**config.mk**
```make
export PLATFORM = ihp-sg13g2
export DESIGN_NAME = exe_wb_arbiter
export DESIGN_NICKNAME = d
export VERILOG_FILES = /design/src/rtl/exe_wb_arbiter_pkg.sv /design/src/rtl/exe_wb_arbiter_fifo.sv /design/src/rtl/exe_wb_arbiter.sv
export SDC_FILE = /design/constraint.sdc
export NUM_CORES = 1
export LEC_CHECK = 0
export ABC_AREA = 1
export ABC_CLOCK_PERIOD_IN_PS = 2200
export BUFFER_PORTS_ARGS = -buffer_cell sg13g2_buf_2
export CORE_ASPECT_RATIO = 1.25
export CORE_UTILIZATION = 60
export CTS_BUF_LIST = sg13g2_buf_8
export CTS_CLUSTER_SIZE = 4
export DETAILED_ROUTE_END_ITERATION = 10
export PLACE_DENSITY_LB_ADDON = 0.3
export SYNTH_ARGS = -nofsm -noshare
export SYNTH_HDL_FRONTEND = slang
export SYNTH_HIERARCHICAL = 1
export SYNTH_SLANG_ARGS = --single-unit
export TNS_END_PERCENT = 30
```
**constraint.sdc**
```tcl
create_clock -name clk -period 2.2 [get_ports clk]
set_input_delay 0.22 -clock clk [delete_from_list [all_inputs] [get_ports clk]]
set_output_delay 0.22 -clock clk [all_outputs]
set_load 0.1 [all_outputs]
```
**src/rtl/exe_wb_arbiter_pkg.sv**
```systemverilog
// Shared types and default sizing for the execute-stage writeback arbiter.
// The rr_wrap helper steps a round-robin index modulo the FU count.
package exe_wb_arbiter_pkg;

  localparam int NUM_EXE_FU   = 4;
  localparam int NUM_WB_PORTS = 2;
  localparam int EXE_XLEN     = 32;
  localparam int EXE_PRF_W    = 6;
  localparam int EXE_ROB_W    = 5;

  typedef struct packed {
    logic                 wb_en;
    logic [EXE_PRF_W-1:0] wb_addr;
    logic [EXE_XLEN-1:0]  wb_data;
    logic [EXE_ROB_W-1:0] rob_idx;
    logic [31:0]          pc;
  } exe_wb_req_t;

  // Wraps an index in [0, 2n) back into [0, n).
  function automatic int rr_wrap(input int idx, input int n);
    return (idx >= n) ? idx - n : idx;
  endfunction

endpackage

```
**src/rtl/exe_wb_arbiter_fifo.sv**
```systemverilog
// Per-FU in-order result FIFO with combinational head.
// Supports simultaneous enqueue/dequeue; flush and reset empty it.
module exe_wb_fifo #(
  parameter int  BUF_DEPTH = 2,
  parameter type T         = logic,
  localparam int PTR_W     = $clog2(BUF_DEPTH),
  localparam int CNT_W     = PTR_W + 1
) (
  input  logic             clk,
  input  logic             rst,
  input  logic             flush,
  input  logic             enq,
  input  T                 enq_data,
  input  logic             deq,
  output T                 head,
  output logic             empty,
  output logic             full,
  output logic [CNT_W-1:0] count
);

  T                 r_mem [BUF_DEPTH];
  logic [PTR_W-1:0] r_rd_ptr;
  logic [PTR_W-1:0] r_wr_ptr;
  logic [CNT_W-1:0] r_count;

  // Storage is left unreset; pointers and count alone define validity.
  always_ff @(posedge clk) begin
    if (enq) r_mem[r_wr_ptr] <= enq_data;
  end

  always_ff @(posedge clk) begin
    if (rst || flush) begin
      r_rd_ptr <= '0;
      r_wr_ptr <= '0;
      r_count  <= '0;
    end else begin
      if (enq) r_wr_ptr <= r_wr_ptr + PTR_W'(1);
      if (deq) r_rd_ptr <= r_rd_ptr + PTR_W'(1);
      case ({enq, deq})
        2'b10:   r_count <= r_count + CNT_W'(1);
        2'b01:   r_count <= r_count - CNT_W'(1);
        default: r_count <= r_count;
      endcase
    end
  end

  assign head  = r_mem[r_rd_ptr];
  assign empty = (r_count == '0);
  assign full  = (r_count == CNT_W'(BUF_DEPTH));
  assign count = r_count;

endmodule

```
**src/rtl/exe_wb_arbiter.sv**
```systemverilog
// Buffers FU results per source and grants up to NUM_WB_PORTS of them per
// cycle, round-robin, onto PRF writeback / ROB completion / wakeup ports.
module exe_wb_arbiter #(
  parameter int NUM_FU       = exe_wb_arbiter_pkg::NUM_EXE_FU,
  parameter int NUM_WB_PORTS = exe_wb_arbiter_pkg::NUM_WB_PORTS,
  parameter int BUF_DEPTH    = 2,
  parameter int XLEN         = 32,
  parameter int PRF_ADDR_W   = 6,
  parameter int ROB_IDX_W    = 5
) (
  input  logic                                    clk,
  input  logic                                    rst,
  input  logic                                    flush,
  input  logic [NUM_FU-1:0]                       fu_valid,
  output logic [NUM_FU-1:0]                       fu_ready,
  input  logic [NUM_FU-1:0]                       fu_wb_en,
  input  logic [NUM_FU-1:0][PRF_ADDR_W-1:0]       fu_wb_addr,
  input  logic [NUM_FU-1:0][XLEN-1:0]             fu_wb_data,
  input  logic [NUM_FU-1:0][ROB_IDX_W-1:0]        fu_rob_idx,
  input  logic [NUM_FU-1:0][31:0]                 fu_pc,
  output logic [NUM_WB_PORTS-1:0]                 wb_valid,
  output logic [NUM_WB_PORTS-1:0]                 wb_en,
  output logic [NUM_WB_PORTS-1:0][PRF_ADDR_W-1:0] wb_addr,
  output logic [NUM_WB_PORTS-1:0][XLEN-1:0]       wb_data,
  output logic [NUM_WB_PORTS-1:0][ROB_IDX_W-1:0]  wb_rob_idx,
  output logic [NUM_WB_PORTS-1:0][31:0]           wb_pc,
  output logic [NUM_WB_PORTS-1:0]                 bcast_valid,
  output logic [NUM_WB_PORTS-1:0][PRF_ADDR_W-1:0] bcast_prf
);

  import exe_wb_arbiter_pkg::*;

  localparam int RR_W  = (NUM_FU > 1) ? $clog2(NUM_FU) : 1;
  localparam int CNT_W = $clog2(BUF_DEPTH) + 1;

  typedef struct packed {
    logic                  wb_en;
    logic [PRF_ADDR_W-1:0] wb_addr;
    logic [XLEN-1:0]       wb_data;
    logic [ROB_IDX_W-1:0]  rob_idx;
    logic [31:0]           pc;
  } req_t;

  req_t                w_head  [NUM_FU];
  logic [CNT_W-1:0]    w_count [NUM_FU];
  logic [NUM_FU-1:0]   w_empty;
  logic [NUM_FU-1:0]   w_full;
  logic [NUM_FU-1:0]   w_enq;
  logic [NUM_FU-1:0]   w_deq;
  logic [NUM_FU-1:0]   w_grant;

  logic [NUM_WB_PORTS-1:0] w_port_valid;
  logic [RR_W-1:0]         w_port_sel [NUM_WB_PORTS];
  logic                    w_any_grant;
  logic [RR_W-1:0]         w_rr_next;
  logic [RR_W-1:0]         r_rr;

  for (genvar gi = 0; gi < NUM_FU; gi++) begin : g_fu
    req_t w_enq_data;

    assign w_enq_data = '{wb_en:   fu_wb_en[gi],
                          wb_addr: fu_wb_addr[gi],
                          wb_data: fu_wb_data[gi],
                          rob_idx: fu_rob_idx[gi],
                          pc:      fu_pc[gi]};

    // Ready comes from the registered count only, so a full FIFO stays
    // not-ready even while its head is being granted.
    assign fu_ready[gi] = (w_count[gi] != CNT_W'(BUF_DEPTH));
    assign w_enq[gi]    = fu_valid[gi] & ~w_full[gi] & ~flush;
    assign w_deq[gi]    = w_grant[gi] & ~flush;

    exe_wb_fifo #(
      .BUF_DEPTH (BUF_DEPTH),
      .T         (req_t)
    ) u_fifo (
      .clk      (clk),
      .rst      (rst),
      .flush    (flush),
      .enq      (w_enq[gi]),
      .enq_data (w_enq_data),
      .deq      (w_deq[gi]),
      .head     (w_head[gi]),
      .empty    (w_empty[gi]),
      .full     (w_full[gi]),
      .count    (w_count[gi])
    );
  end

  always_comb begin
    int              n_granted;
    logic [RR_W-1:0] idx;
    w_grant      = '0;
    w_port_valid = '0;
    w_any_grant  = 1'b0;
    w_rr_next    = r_rr;
    n_granted    = 0;
    idx          = '0;
    for (int k = 0; k < NUM_WB_PORTS; k++) w_port_sel[k] = '0;
    for (int o = 0; o < NUM_FU; o++) begin
      idx = RR_W'(rr_wrap(int'(r_rr) + o, NUM_FU));
      if (!w_empty[idx] && n_granted < NUM_WB_PORTS) begin
        w_grant[idx] = 1'b1;
        for (int k = 0; k < NUM_WB_PORTS; k++) begin
          if (k == n_granted) begin
            w_port_valid[k] = 1'b1;
            w_port_sel[k]   = idx;
          end
        end
        w_any_grant = 1'b1;
        w_rr_next   = RR_W'(rr_wrap(int'(idx) + 1, NUM_FU));
        n_granted   = n_granted + 1;
      end
    end
  end

  always_ff @(posedge clk) begin
    if (rst || flush) begin
      r_rr <= '0;
    end else if (w_any_grant) begin
      r_rr <= w_rr_next;
    end
  end

  for (genvar gi = 0; gi < NUM_WB_PORTS; gi++) begin : g_port
    req_t w_sel;

    assign w_sel           = w_port_valid[gi] ? w_head[w_port_sel[gi]] : '0;
    assign wb_valid[gi]    = w_port_valid[gi];
    assign wb_en[gi]       = w_sel.wb_en;
    assign wb_addr[gi]     = w_sel.wb_addr;
    assign wb_data[gi]     = w_sel.wb_data;
    assign wb_rob_idx[gi]  = w_sel.rob_idx;
    assign wb_pc[gi]       = w_sel.pc;
    assign bcast_valid[gi] = w_port_valid[gi] & w_sel.wb_en;
    assign bcast_prf[gi]   = w_sel.wb_addr;
  end

endmodule

```
==> results, run 1 <==
- The depth of the CTS H-tree is 5.
- The launching element type of the critical path is a register.
- For this run, the post-layout net count is 6664.
- The largest total area in the synthesized netlist belongs to sg13g2_dfrbpq_1.
- The final reports fail on max-fanout violations, negative setup slack.
- The most critical setup path has its startpoint at g_fu[0].u_fifo/count[1].
- The tap cell count is 0.
- The final setup violation count is 170.
- The launch point of the worst hold path is fu_valid[3].
- The global-route wire length before repair is 319000 µm.
- The clock transition at the registers of the reported paths is 0.02 ns.
- The largest individual stage delay along the critical path comes from the cell sg13g2_dfrbpq_2.
- The starting DRC count in detailed routing is 6223.
- The number of pins exceeding their max-slew limit in the final report came to 0.
- At the end of routability-driven placement, the weighted congestion stood at between 0.6 and 0.7.
- The root buffer cell is sg13g2_buf_8.
- The number of global-route vias before repair was 38473.
- The horizontal die dimension is 331 µm.
- Synthesis produced between 4000 and 5000 cells.
- In this run the vertical extent of the chip is 404 µm.
- The total vias in the final route is 44546.
- After legalization and detailed placement, the total HPWL measured 143000 µm.
- The number of antenna violations at the first check in global routing was 0.
- For this run, the top clock speed supported by timing is between 0.3 and 0.4 GHz.
- Max-cap violations in this run came to 0.
- In this design, the largest share of critical-path delay is due to buffers and inverters.
- The register area share after synthesis is 0.471.
- The cell repeated most along the worst path is sg13g2_buf_1.
- Row generation in the floorplan step produced 97 rows.
- Counting along the longest clock path gives a buffer depth of 4.
- The core region is roughly 0.11 mm².
- The setup total negative slack is -83.02 ns.
- The transition at the pin with the smallest max-transition slack is 0.534 ns.
- For the worst-skew pair, the clock arrives at the later sink with an insertion delay of 0.45 ns.
- In this run the critical register-to-register path is captured at g_fu[0].u_fifo/count[0].
- The run finished, with violations left.
- For this configuration, the core starts out at a cell density of 0.605.
- For this run, the slowest stage of the critical path takes 0.18 ns.
- By area the synthesized netlist is led by sg13g2_dfrbpq_1 47%, sg13g2_nand2_1 12%, sg13g2_o21ai_1 8.5%.
- The DRC violation count after routing is 0.
- For this run the aggregate overflow at the end of global routing stands at 0.
- The count of antenna diodes in the layout is 0.
- The number of fill cells in the layout is ~2600.
- Clock tree synthesis inserted a total of ~210 buffers.
- The source of the worst register-to-register timing path is g_fu[0].u_fifo/count[1].
- The post-route antenna net violation count is 0.
- The area growth from synthesis to layout is 45.2%.
- The total length of routed wires is between 200000 and 300000 µm.
- Setup repair after global routing could not meet its margin everywhere.
- Among all flip-flop cells after synthesis, the most frequent one is sg13g2_dfrbpq_1.
- The mapped netlist covers about 0.066 mm².
- The number of buffers inserted by port buffering is 482.
- The TritonCTS clock tree is built.
- Setup slack on the critical path of the routed design comes to -0.763 ns.
- In the final layout, the share of cells above drive strength 1 is 0.192.
- The number of hold violations in the final report is 0.
- In this run, synthesis produced a sequential element count of 630.
- A synthesized cell averages 15.0 µm².
- The overall fraction of global-route tracks in use is 0.213.
- Following the worst setup path forward leads to its endpoint at g_fu[0].u_fifo/count[0].
- Between clock sinks in the finished design, the worst skew comes to ~0.016 ns.
- Setup slack on the worst reg-to-reg path comes out at -0.76 ns.
- The area fraction of the dominant cell type after synthesis is 0.471.
- The arrival time of the worst setup path is 3.28 ns.
- The maximum number of pins on one net before global-route repair is 17.
- The number of logic stages on the critical path including buffering is 32.
- For this run, the number of Yosys warnings is 7.
- In the synthesized netlist, the cells that appear most often are 1128 x sg13g2_nand2_1, 638 x sg13g2_inv_1, 630 x sg13g2_dfrbpq_1, 614 x sg13g2_o21ai_1, 465 x sg13g2_nand3_1.
- By startpoint and endpoint, the worst setup path is classified as reg -> reg.
- The floorplan step defined a die boundary enclosing 0.134 mm².
- In the finished design, the share of the clock period the worst path needs comes to 1.35.
- The mean routed wirelength per cell is 40.6 µm.
- Subtracting the final worst setup slack from the clock period gives between 2 and 3 ns.
- The worst register-to-register path has a depth of 32.
- The number of top-level pins is about 480.
- The max-fanout violation count is 1.
- STA classifies the critical path endpoint as a register.
- In the post-synthesis netlist, the cell with the most instances is sg13g2_nand2_1.
- The clock sink total is 630.
- The number of buffers and inverters on the critical path is 26.
- The worst hold path belongs to the class in -> reg.
- The biggest fanout along the worst timing path is 4.
- In this run the tightest slew margin relative to its limit is 0.787.
- The detail-routed via count per cell is roughly 7.
- The number of different library cells in the post-synthesis netlist is 29.
- The critical path required time is 2.52 ns.
- The first-pass iteration count of the detailed router is 6.
cell families (layout without fill, tap and decap cells):
logic type	after synthesis	in the layout	synth area share
simple gates	1660	1660	0.198
buf+inv	968	2338	0.134
compound gates	783	783	0.109
flops	630	630	0.471
mux	304	304	0.0842
xor+xnor	13	13	0.00288
other cells	5	630	0.000554
tightest hold or removal path, delay by kind of cell:
family          cells  cell delay (ns)
simple gates        2             0.16
buf+inv             2             0.09
compound gates      1             0.07
layout by cell type, fill, tap and decap left out, types with 45 or more instances in the layout:
cell type,instances
sg13g2_nand2_1,1065
sg13g2_nand2_2,72
sg13g2_buf_1,413
sg13g2_o21ai_1,614
sg13g2_buf_4,45
sg13g2_tiehi,630
sg13g2_dfrbpq_1,626
sg13g2_buf_8,299
sg13g2_inv_1,638
sg13g2_mux2_1,304
sg13g2_buf_16,214
sg13g2_buf_2,413
sg13g2_nand3_1,465
sg13g2_dlygate4sd3_1,306
sg13g2_a21oi_2,152
routing by layer:
layer | track usage | vias to the layer above | wire (µm)
Metal5 | 0.00406 | - | 4280
Metal4 | 0.0829 | 483 | 58500
Metal3 | 0.268 | 5672 | 86500
Metal2 | 0.525 | 20549 | 109000
Metal1 | - | 17842 | -
flip-flops by register name, summed over array words and instances (netlist names), named ones only:
signal and flops:
g_fu.u_fifo/count 8, r_rr 2, g_fu.u_fifo/r_wr_ptr 4, g_fu.u_fifo/r_rd_ptr 4, g_fu.u_fifo/r_mem 608
layout make-up:
class	instances	area (µm²)	area share
clock inverter	5	29.0	0.000305
timing repair buffer	1481	24200	0.255
tie	630	4570	0.0481
multi-input combinational	2760	26900	0.283
clock buffer	209	4930	0.0518
sequential	630	30900	0.325
inverter	643	3590	0.0377
how the worst min path moves through the flow:
stage	end	slack [ns]	depth (start not counted)
5_1_grt	g_fu[3].u_fifo/r_wr_ptr	0.11	5
3_5_place_dp	g_fu[1].u_fifo/r_mem[0][8]	0.28	2
3_3_place_gp	g_fu[3].u_fifo/r_mem[0][16]	0.28	2
2_1_floorplan	g_fu[0].u_fifo/r_mem[0][58]	0.27	2
6_report	g_fu[3].u_fifo/r_mem[0][68]	0.14	5
4_1_cts	g_fu[0].u_fifo/r_mem[0][34]	0.0006	3
metrics by stage:
step                 util  hold WS (ns)  cells  setup slack, ns  area (µm²)
global placement    0.746         0.276   5735           -0.138       80700
global route        0.879         0.109   6358           -0.884       95100
finish              0.879         0.144   6358           -0.763       95100
detailed placement  0.746         0.280   5738           -0.150       80800
floorplan               -         0.267   4988           -0.179       70500
CTS                 0.857      0.000630   6294           -0.345       92800
repair_timing:
action	4_1_cts	5_1_grt
setup endpoints to repair	167	168
cloned	0	0
hold buffers	302	4
resized for setup	308	201
setup buffers	42	63
hold endpoints to repair	594	7
pin swaps	134	192
Power of run 1 is left out: the tool's default activity adds up to more than one toggle a clock period on the data nets, which glitch-free logic cannot reach.
==> run 2, diff against run 1 <==
--- a/config.mk
+++ b/config.mk
@@ -5,10 +5,8 @@
 export SDC_FILE = /design/constraint.sdc
 export NUM_CORES = 1
 export LEC_CHECK = 0
-export ABC_AREA = 1
 export ABC_CLOCK_PERIOD_IN_PS = 2200
 export BUFFER_PORTS_ARGS = -buffer_cell sg13g2_buf_2
-export CORE_ASPECT_RATIO = 1.25
 export CORE_UTILIZATION = 60
 export CTS_BUF_LIST = sg13g2_buf_8
 export CTS_CLUSTER_SIZE = 4
==> run 2 against run 1 <==
  * The run still ends with max-fanout violations, negative setup slack unresolved
  * Routed wire length fell by 16%
  * Synthesized cell count fell by 37%
  * Core utilization fell by 0.55 points
  * Maximum frequency rose by 18%
  * Register-to-register slack improved by 0.65 ns
  * Cell area fell by 4.4%
  * Worst hold slack got worse by 0.019 ns
  * Cell count fell by 27%
  * Sequential share of layout area rose by 1.5 points
  * Critical endpoint is now wb_data[38]
  * Largest cell class unchanged
==> results, run 2 <==
- The flow ran to the end, but the final reports show violations.
- The checks that failed: max-fanout violations, negative setup slack.
- The number of hold violations in the final report is 0.
- The launching element type of the critical path is a register.
- The number of pins exceeding their max-slew limit in the final report came to 0.
- After filler insertion, the fill cell instance count of the layout stands at roughly 2300.
- Across the run, the number of max-cap violations was 0.
- The number of antenna diodes in the final layout is 0.
- The overall fraction of global-route tracks in use is 0.183.
- The most repeated cell in the gate-level netlist after synthesis is sg13g2_mux2_1.
- The clock sink total is between 600 and 700.
- In the final design database the tool counted 4957 nets.
- Counting the buffers created by CTS gives 207.
- The relative contribution of sequential cells to total power is 0.468.
- The mean routed wirelength per cell is 46.6 µm.
- The share of synthesized area in the top cell type comes to 0.489.
- The worst setup path is captured at a primary output.
- In the final layout, the share of cells above drive strength 1 is 0.260.
- The share of the Yosys chip area taken by registers is 0.489.
- The initial utilization of the core area, before any placement, comes to 0.607.
- The leakage power figure is just over 2000 nW.
- The area of the mapped netlist is about 0.063 mm².
- For the final routed database, the setup TNS stands at -31.55 ns.
- The switching power is around 0.011 W.
- The number of different library cells in the post-synthesis netlist is 33.
- The cell sitting at the root of the clock tree is a sg13g2_buf_8.
- In this run the critical register-to-register path is launched from g_fu[0].u_fifo/count[1].
- The share of power burned in combinational logic is 0.263.
- The switching share of total power is 0.259.
- In the synthesized netlist, the number of instances is 2769.
- The flip-flop and latch count after synthesis is 630.
- Clock-pin slew was measured on the worst setup and hold paths at ~0.020 ns.
- The hold-critical path depth is 5.
- The capture point of the worst reg-to-reg path is r_rr[0].
- Entering global routing, the biggest net connects 17 pins.
- The first-pass iteration count of the detailed router is 5.
- The cell area power density is 460 mW/mm².
- Tap insertion was completed with 0 tapcells.
- In this run the vertical extent of the chip is 359 µm.
- The depth of the CTS H-tree is 5.
- The register with the most flip-flops in the final layout is g_fu.u_fifo/r_mem.
- The total vias in the final route is 33307.
- By startpoint and endpoint, the worst setup path is classified as reg -> out.
- The count of placed standard cells including taps is a little over 4000.
- Setup slack on the critical path of the routed design comes to -0.313 ns.
- The post-route minimum period is ~2.5 ns.
- The total half-perimeter wirelength after legalization and detailed placement is 116000 µm.
- The horizontal die dimension is 359 µm.
- around 480 I/O pins were placed.
- The end of the worst hold path is g_fu[2].u_fifo/r_wr_ptr.
- The DRC violation count after routing is 0.
- The register with the most flip-flops in the layout has 608 of them.
- The detail-routed via count per cell is a little over 7.
- The core box area is 0.104 mm².
- The clock latency reported for the late side of the worst-skew pair is 0.47 ns.
- Across all register-to-register paths, the minimum setup slack is -0.11 ns.
- The number of global-route vias before repair is 30660.
- The arrival time of the worst setup path is 2.29 ns.
- The first global-routing pass estimated roughly 270000 µm of wire.
- Ranked by total cell area, the synthesized netlist is headed by sg13g2_dfrbpq_1 49%, sg13g2_mux2_1 30%, sg13g2_buf_16 3.5%.
- The initialized floorplan defines 85 standard-cell rows.
- By count the netlist is led by 1046 x sg13g2_mux2_1, 630 x sg13g2_dfrbpq_1, 166 x sg13g2_a21oi_1, 161 x sg13g2_nand2_1, 156 x sg13g2_a21o_1.
- Summed over all layers, the global routing overflow is 0.
- In this run the worst path has a maximum fanout of 8.
- The overall die area is 0.129 mm².
- The number of warnings reported in the yosys synthesis log is 7.
- The leading register cell type out of synthesis is sg13g2_dfrbpq_1.
- The placement-stage cell area is 0.0772 mm².
- Timing would allow up to 0.398 GHz.
- The post-route antenna net violation count is 0.
- The number of buffers inserted by port buffering is 482.
- The dominant cell type by area after synthesis is sg13g2_dfrbpq_1.
- After routing the design area is around 0.091 mm².
- The remaining max-slew budget at the tightest pin is 0.805.
- Dividing the final minimum period by the clock period gives 1.14.
- Of the total power, the clock network draws 0.269.
- In the layout the commonest cells are 1046 x sg13g2_mux2_1, 630 x sg13g2_tiehi, 622 x sg13g2_dfrbpq_1.
- Averaged over all synthesized cells, the footprint is 22.8 µm².
- The starting DRC count in detailed routing is 3680.
- Cell internal power was estimated by the tool at 0.0310 W.
- The library cell used most frequently in the layout, excluding fill and tap cells, is sg13g2_mux2_1.
- The TritonCTS clock tree is built.
- At the pin with the least slew margin, the transition time is 0.488 ns.
- The maximum number of buffers from clock root to sink is 4.
- The final weighted congestion of routability-driven global placement is 0.604.
- The final cell count without fillers is 4647.
- Setup repair after global routing could not meet its margin everywhere.
- The class of the worst hold path is in -> reg.
- The startpoint identified for the worst hold timing path is fu_valid[2].
- Across the VDD grid, the largest voltage drop is 16.5 mV.
- Wires add up to 217000 µm.
- For the worst flop-to-flop path, the logic depth is 27.
- The final clock skew is 0.0273 ns.
- The number of antenna violations at the first check in global routing is 0.
- The final setup violation count is about 170.
- Data on the critical path is required at its endpoint by just under 2 ns.
- The max-fanout violation count is 1.
- The area growth from synthesis to layout is 43.9%.
run 2: changes by cell type after synthesis, moves of 16 or more:
cell            delta
sg13g2_buf_1      -31
sg13g2_buf_8      -25
sg13g2_mux2_1    +742
sg13g2_nand3_1   -384
sg13g2_nor3_1     +26
sg13g2_nand2_1   -967
sg13g2_buf_2      -63
sg13g2_buf_4      +29
sg13g2_inv_1     -627
sg13g2_o21ai_1   -516
sg13g2_mux2_2     +24
sg13g2_a21o_1    +156
sg13g2_buf_16     +16
run 2: critical path, stage by stage (launching register included):
cell and delay [ns]:
sg13g2_dfrbpq_2 0.18, sg13g2_nor2_2 0.13, sg13g2_buf_2 0.14, sg13g2_buf_2 0.08
sg13g2_nand2_2 0.06, sg13g2_a22oi_1 0.13, sg13g2_buf_1 0.11, sg13g2_a21o_1 0.13
sg13g2_buf_4 0.16, sg13g2_buf_1 0.13, sg13g2_nand3_1 0.13, sg13g2_a21oi_1 0.18
sg13g2_a21o_2 0.17, sg13g2_buf_16 0.11
run 2: area by class of cell:
class,count,area (µm²),area share
Timing Repair Buffer,1294,22600,0.248
Inverter,14,94.3,0.00104
Tie cell,630,4570,0.0503
Clock buffer,209,4930,0.0542
Clock inverter,1,7.26,0.0000798
Multi-Input combinational cell,1869,27800,0.306
Sequential cell,630,30900,0.340
run 2: logic make-up after synthesis:
kind of cell / after synthesis / synth area share
compound gates: 437 / 0.0725
xor+xnor: 17 / 0.00391
buf+inv: 265 / 0.0813
flops: 630 / 0.489
mux: 1070 / 0.308
other cells: 5 / 0.000574
simple gates: 345 / 0.0452
run 2: power groups by stage:
stage	combinational [W]	sequential, W	clock, W
after floorplan	0.00557	0.0191	0
after global placement	0.00868	0.0193	0
after detailed placement	0.00877	0.0194	0
after CTS	0.00948	0.0193	0.0106
after global routing	0.0113	0.0197	0.0116
final	0.0110	0.0196	0.0112
run 2: worst max path at each step:
stage	cells after the start	start	end	slack [ns]
after detailed placement	12	g_fu[1].u_fifo/count[1]	wb_pc[43]	-0.14
final	13	g_fu[0].u_fifo/count[1]	wb_data[38]	-0.31
after CTS	14	g_fu[1].u_fifo/count[0]	wb_pc[63]	-0.17
after global placement	13	g_fu[0].u_fifo/count[1]	wb_pc[51]	-0.01
after floorplan	12	g_fu[3].u_fifo/count[0]	wb_addr[11]	-0.02
after global routing	12	g_fu[3].u_fifo/count[0]	wb_data[50]	-0.45
run 2: repair_timing:
| action | in CTS | in global routing |
|---|---|---|
| hold endpoints to repair | 609 | 1 |
| setup endpoints to repair | 166 | 167 |
| resized for setup | 233 | 284 |
| pin swaps | 49 | 86 |
| setup buffers | 63 | 34 |
| hold buffers | 305 | 1 |
run 2: layer usage:
layer | global-route usage | wire length [µm] | share of wire
Metal5 | 0.0000267 | 1220 | 0.0056
Metal4 | 0.0173 | 29100 | 0.13
Metal3 | 0.285 | 87700 | 0.40
Metal2 | 0.444 | 98700 | 0.46
run 2: metrics by stage:
stage	utilization	hold slack [ns]	power (W)	setup WS [ns]
final	0.873	0.124	0.0419	-0.313
after global routing	0.873	0.0992	0.0426	-0.448
after CTS	0.852	0.00121	0.0394	-0.166
after detailed placement	0.742	0.309	0.0282	-0.144
after global placement	0.741	0.308	0.0280	-0.0130
after floorplan	-	0.278	0.0246	-0.0166
No activity file was read; power rests on OpenSTA's default activity.
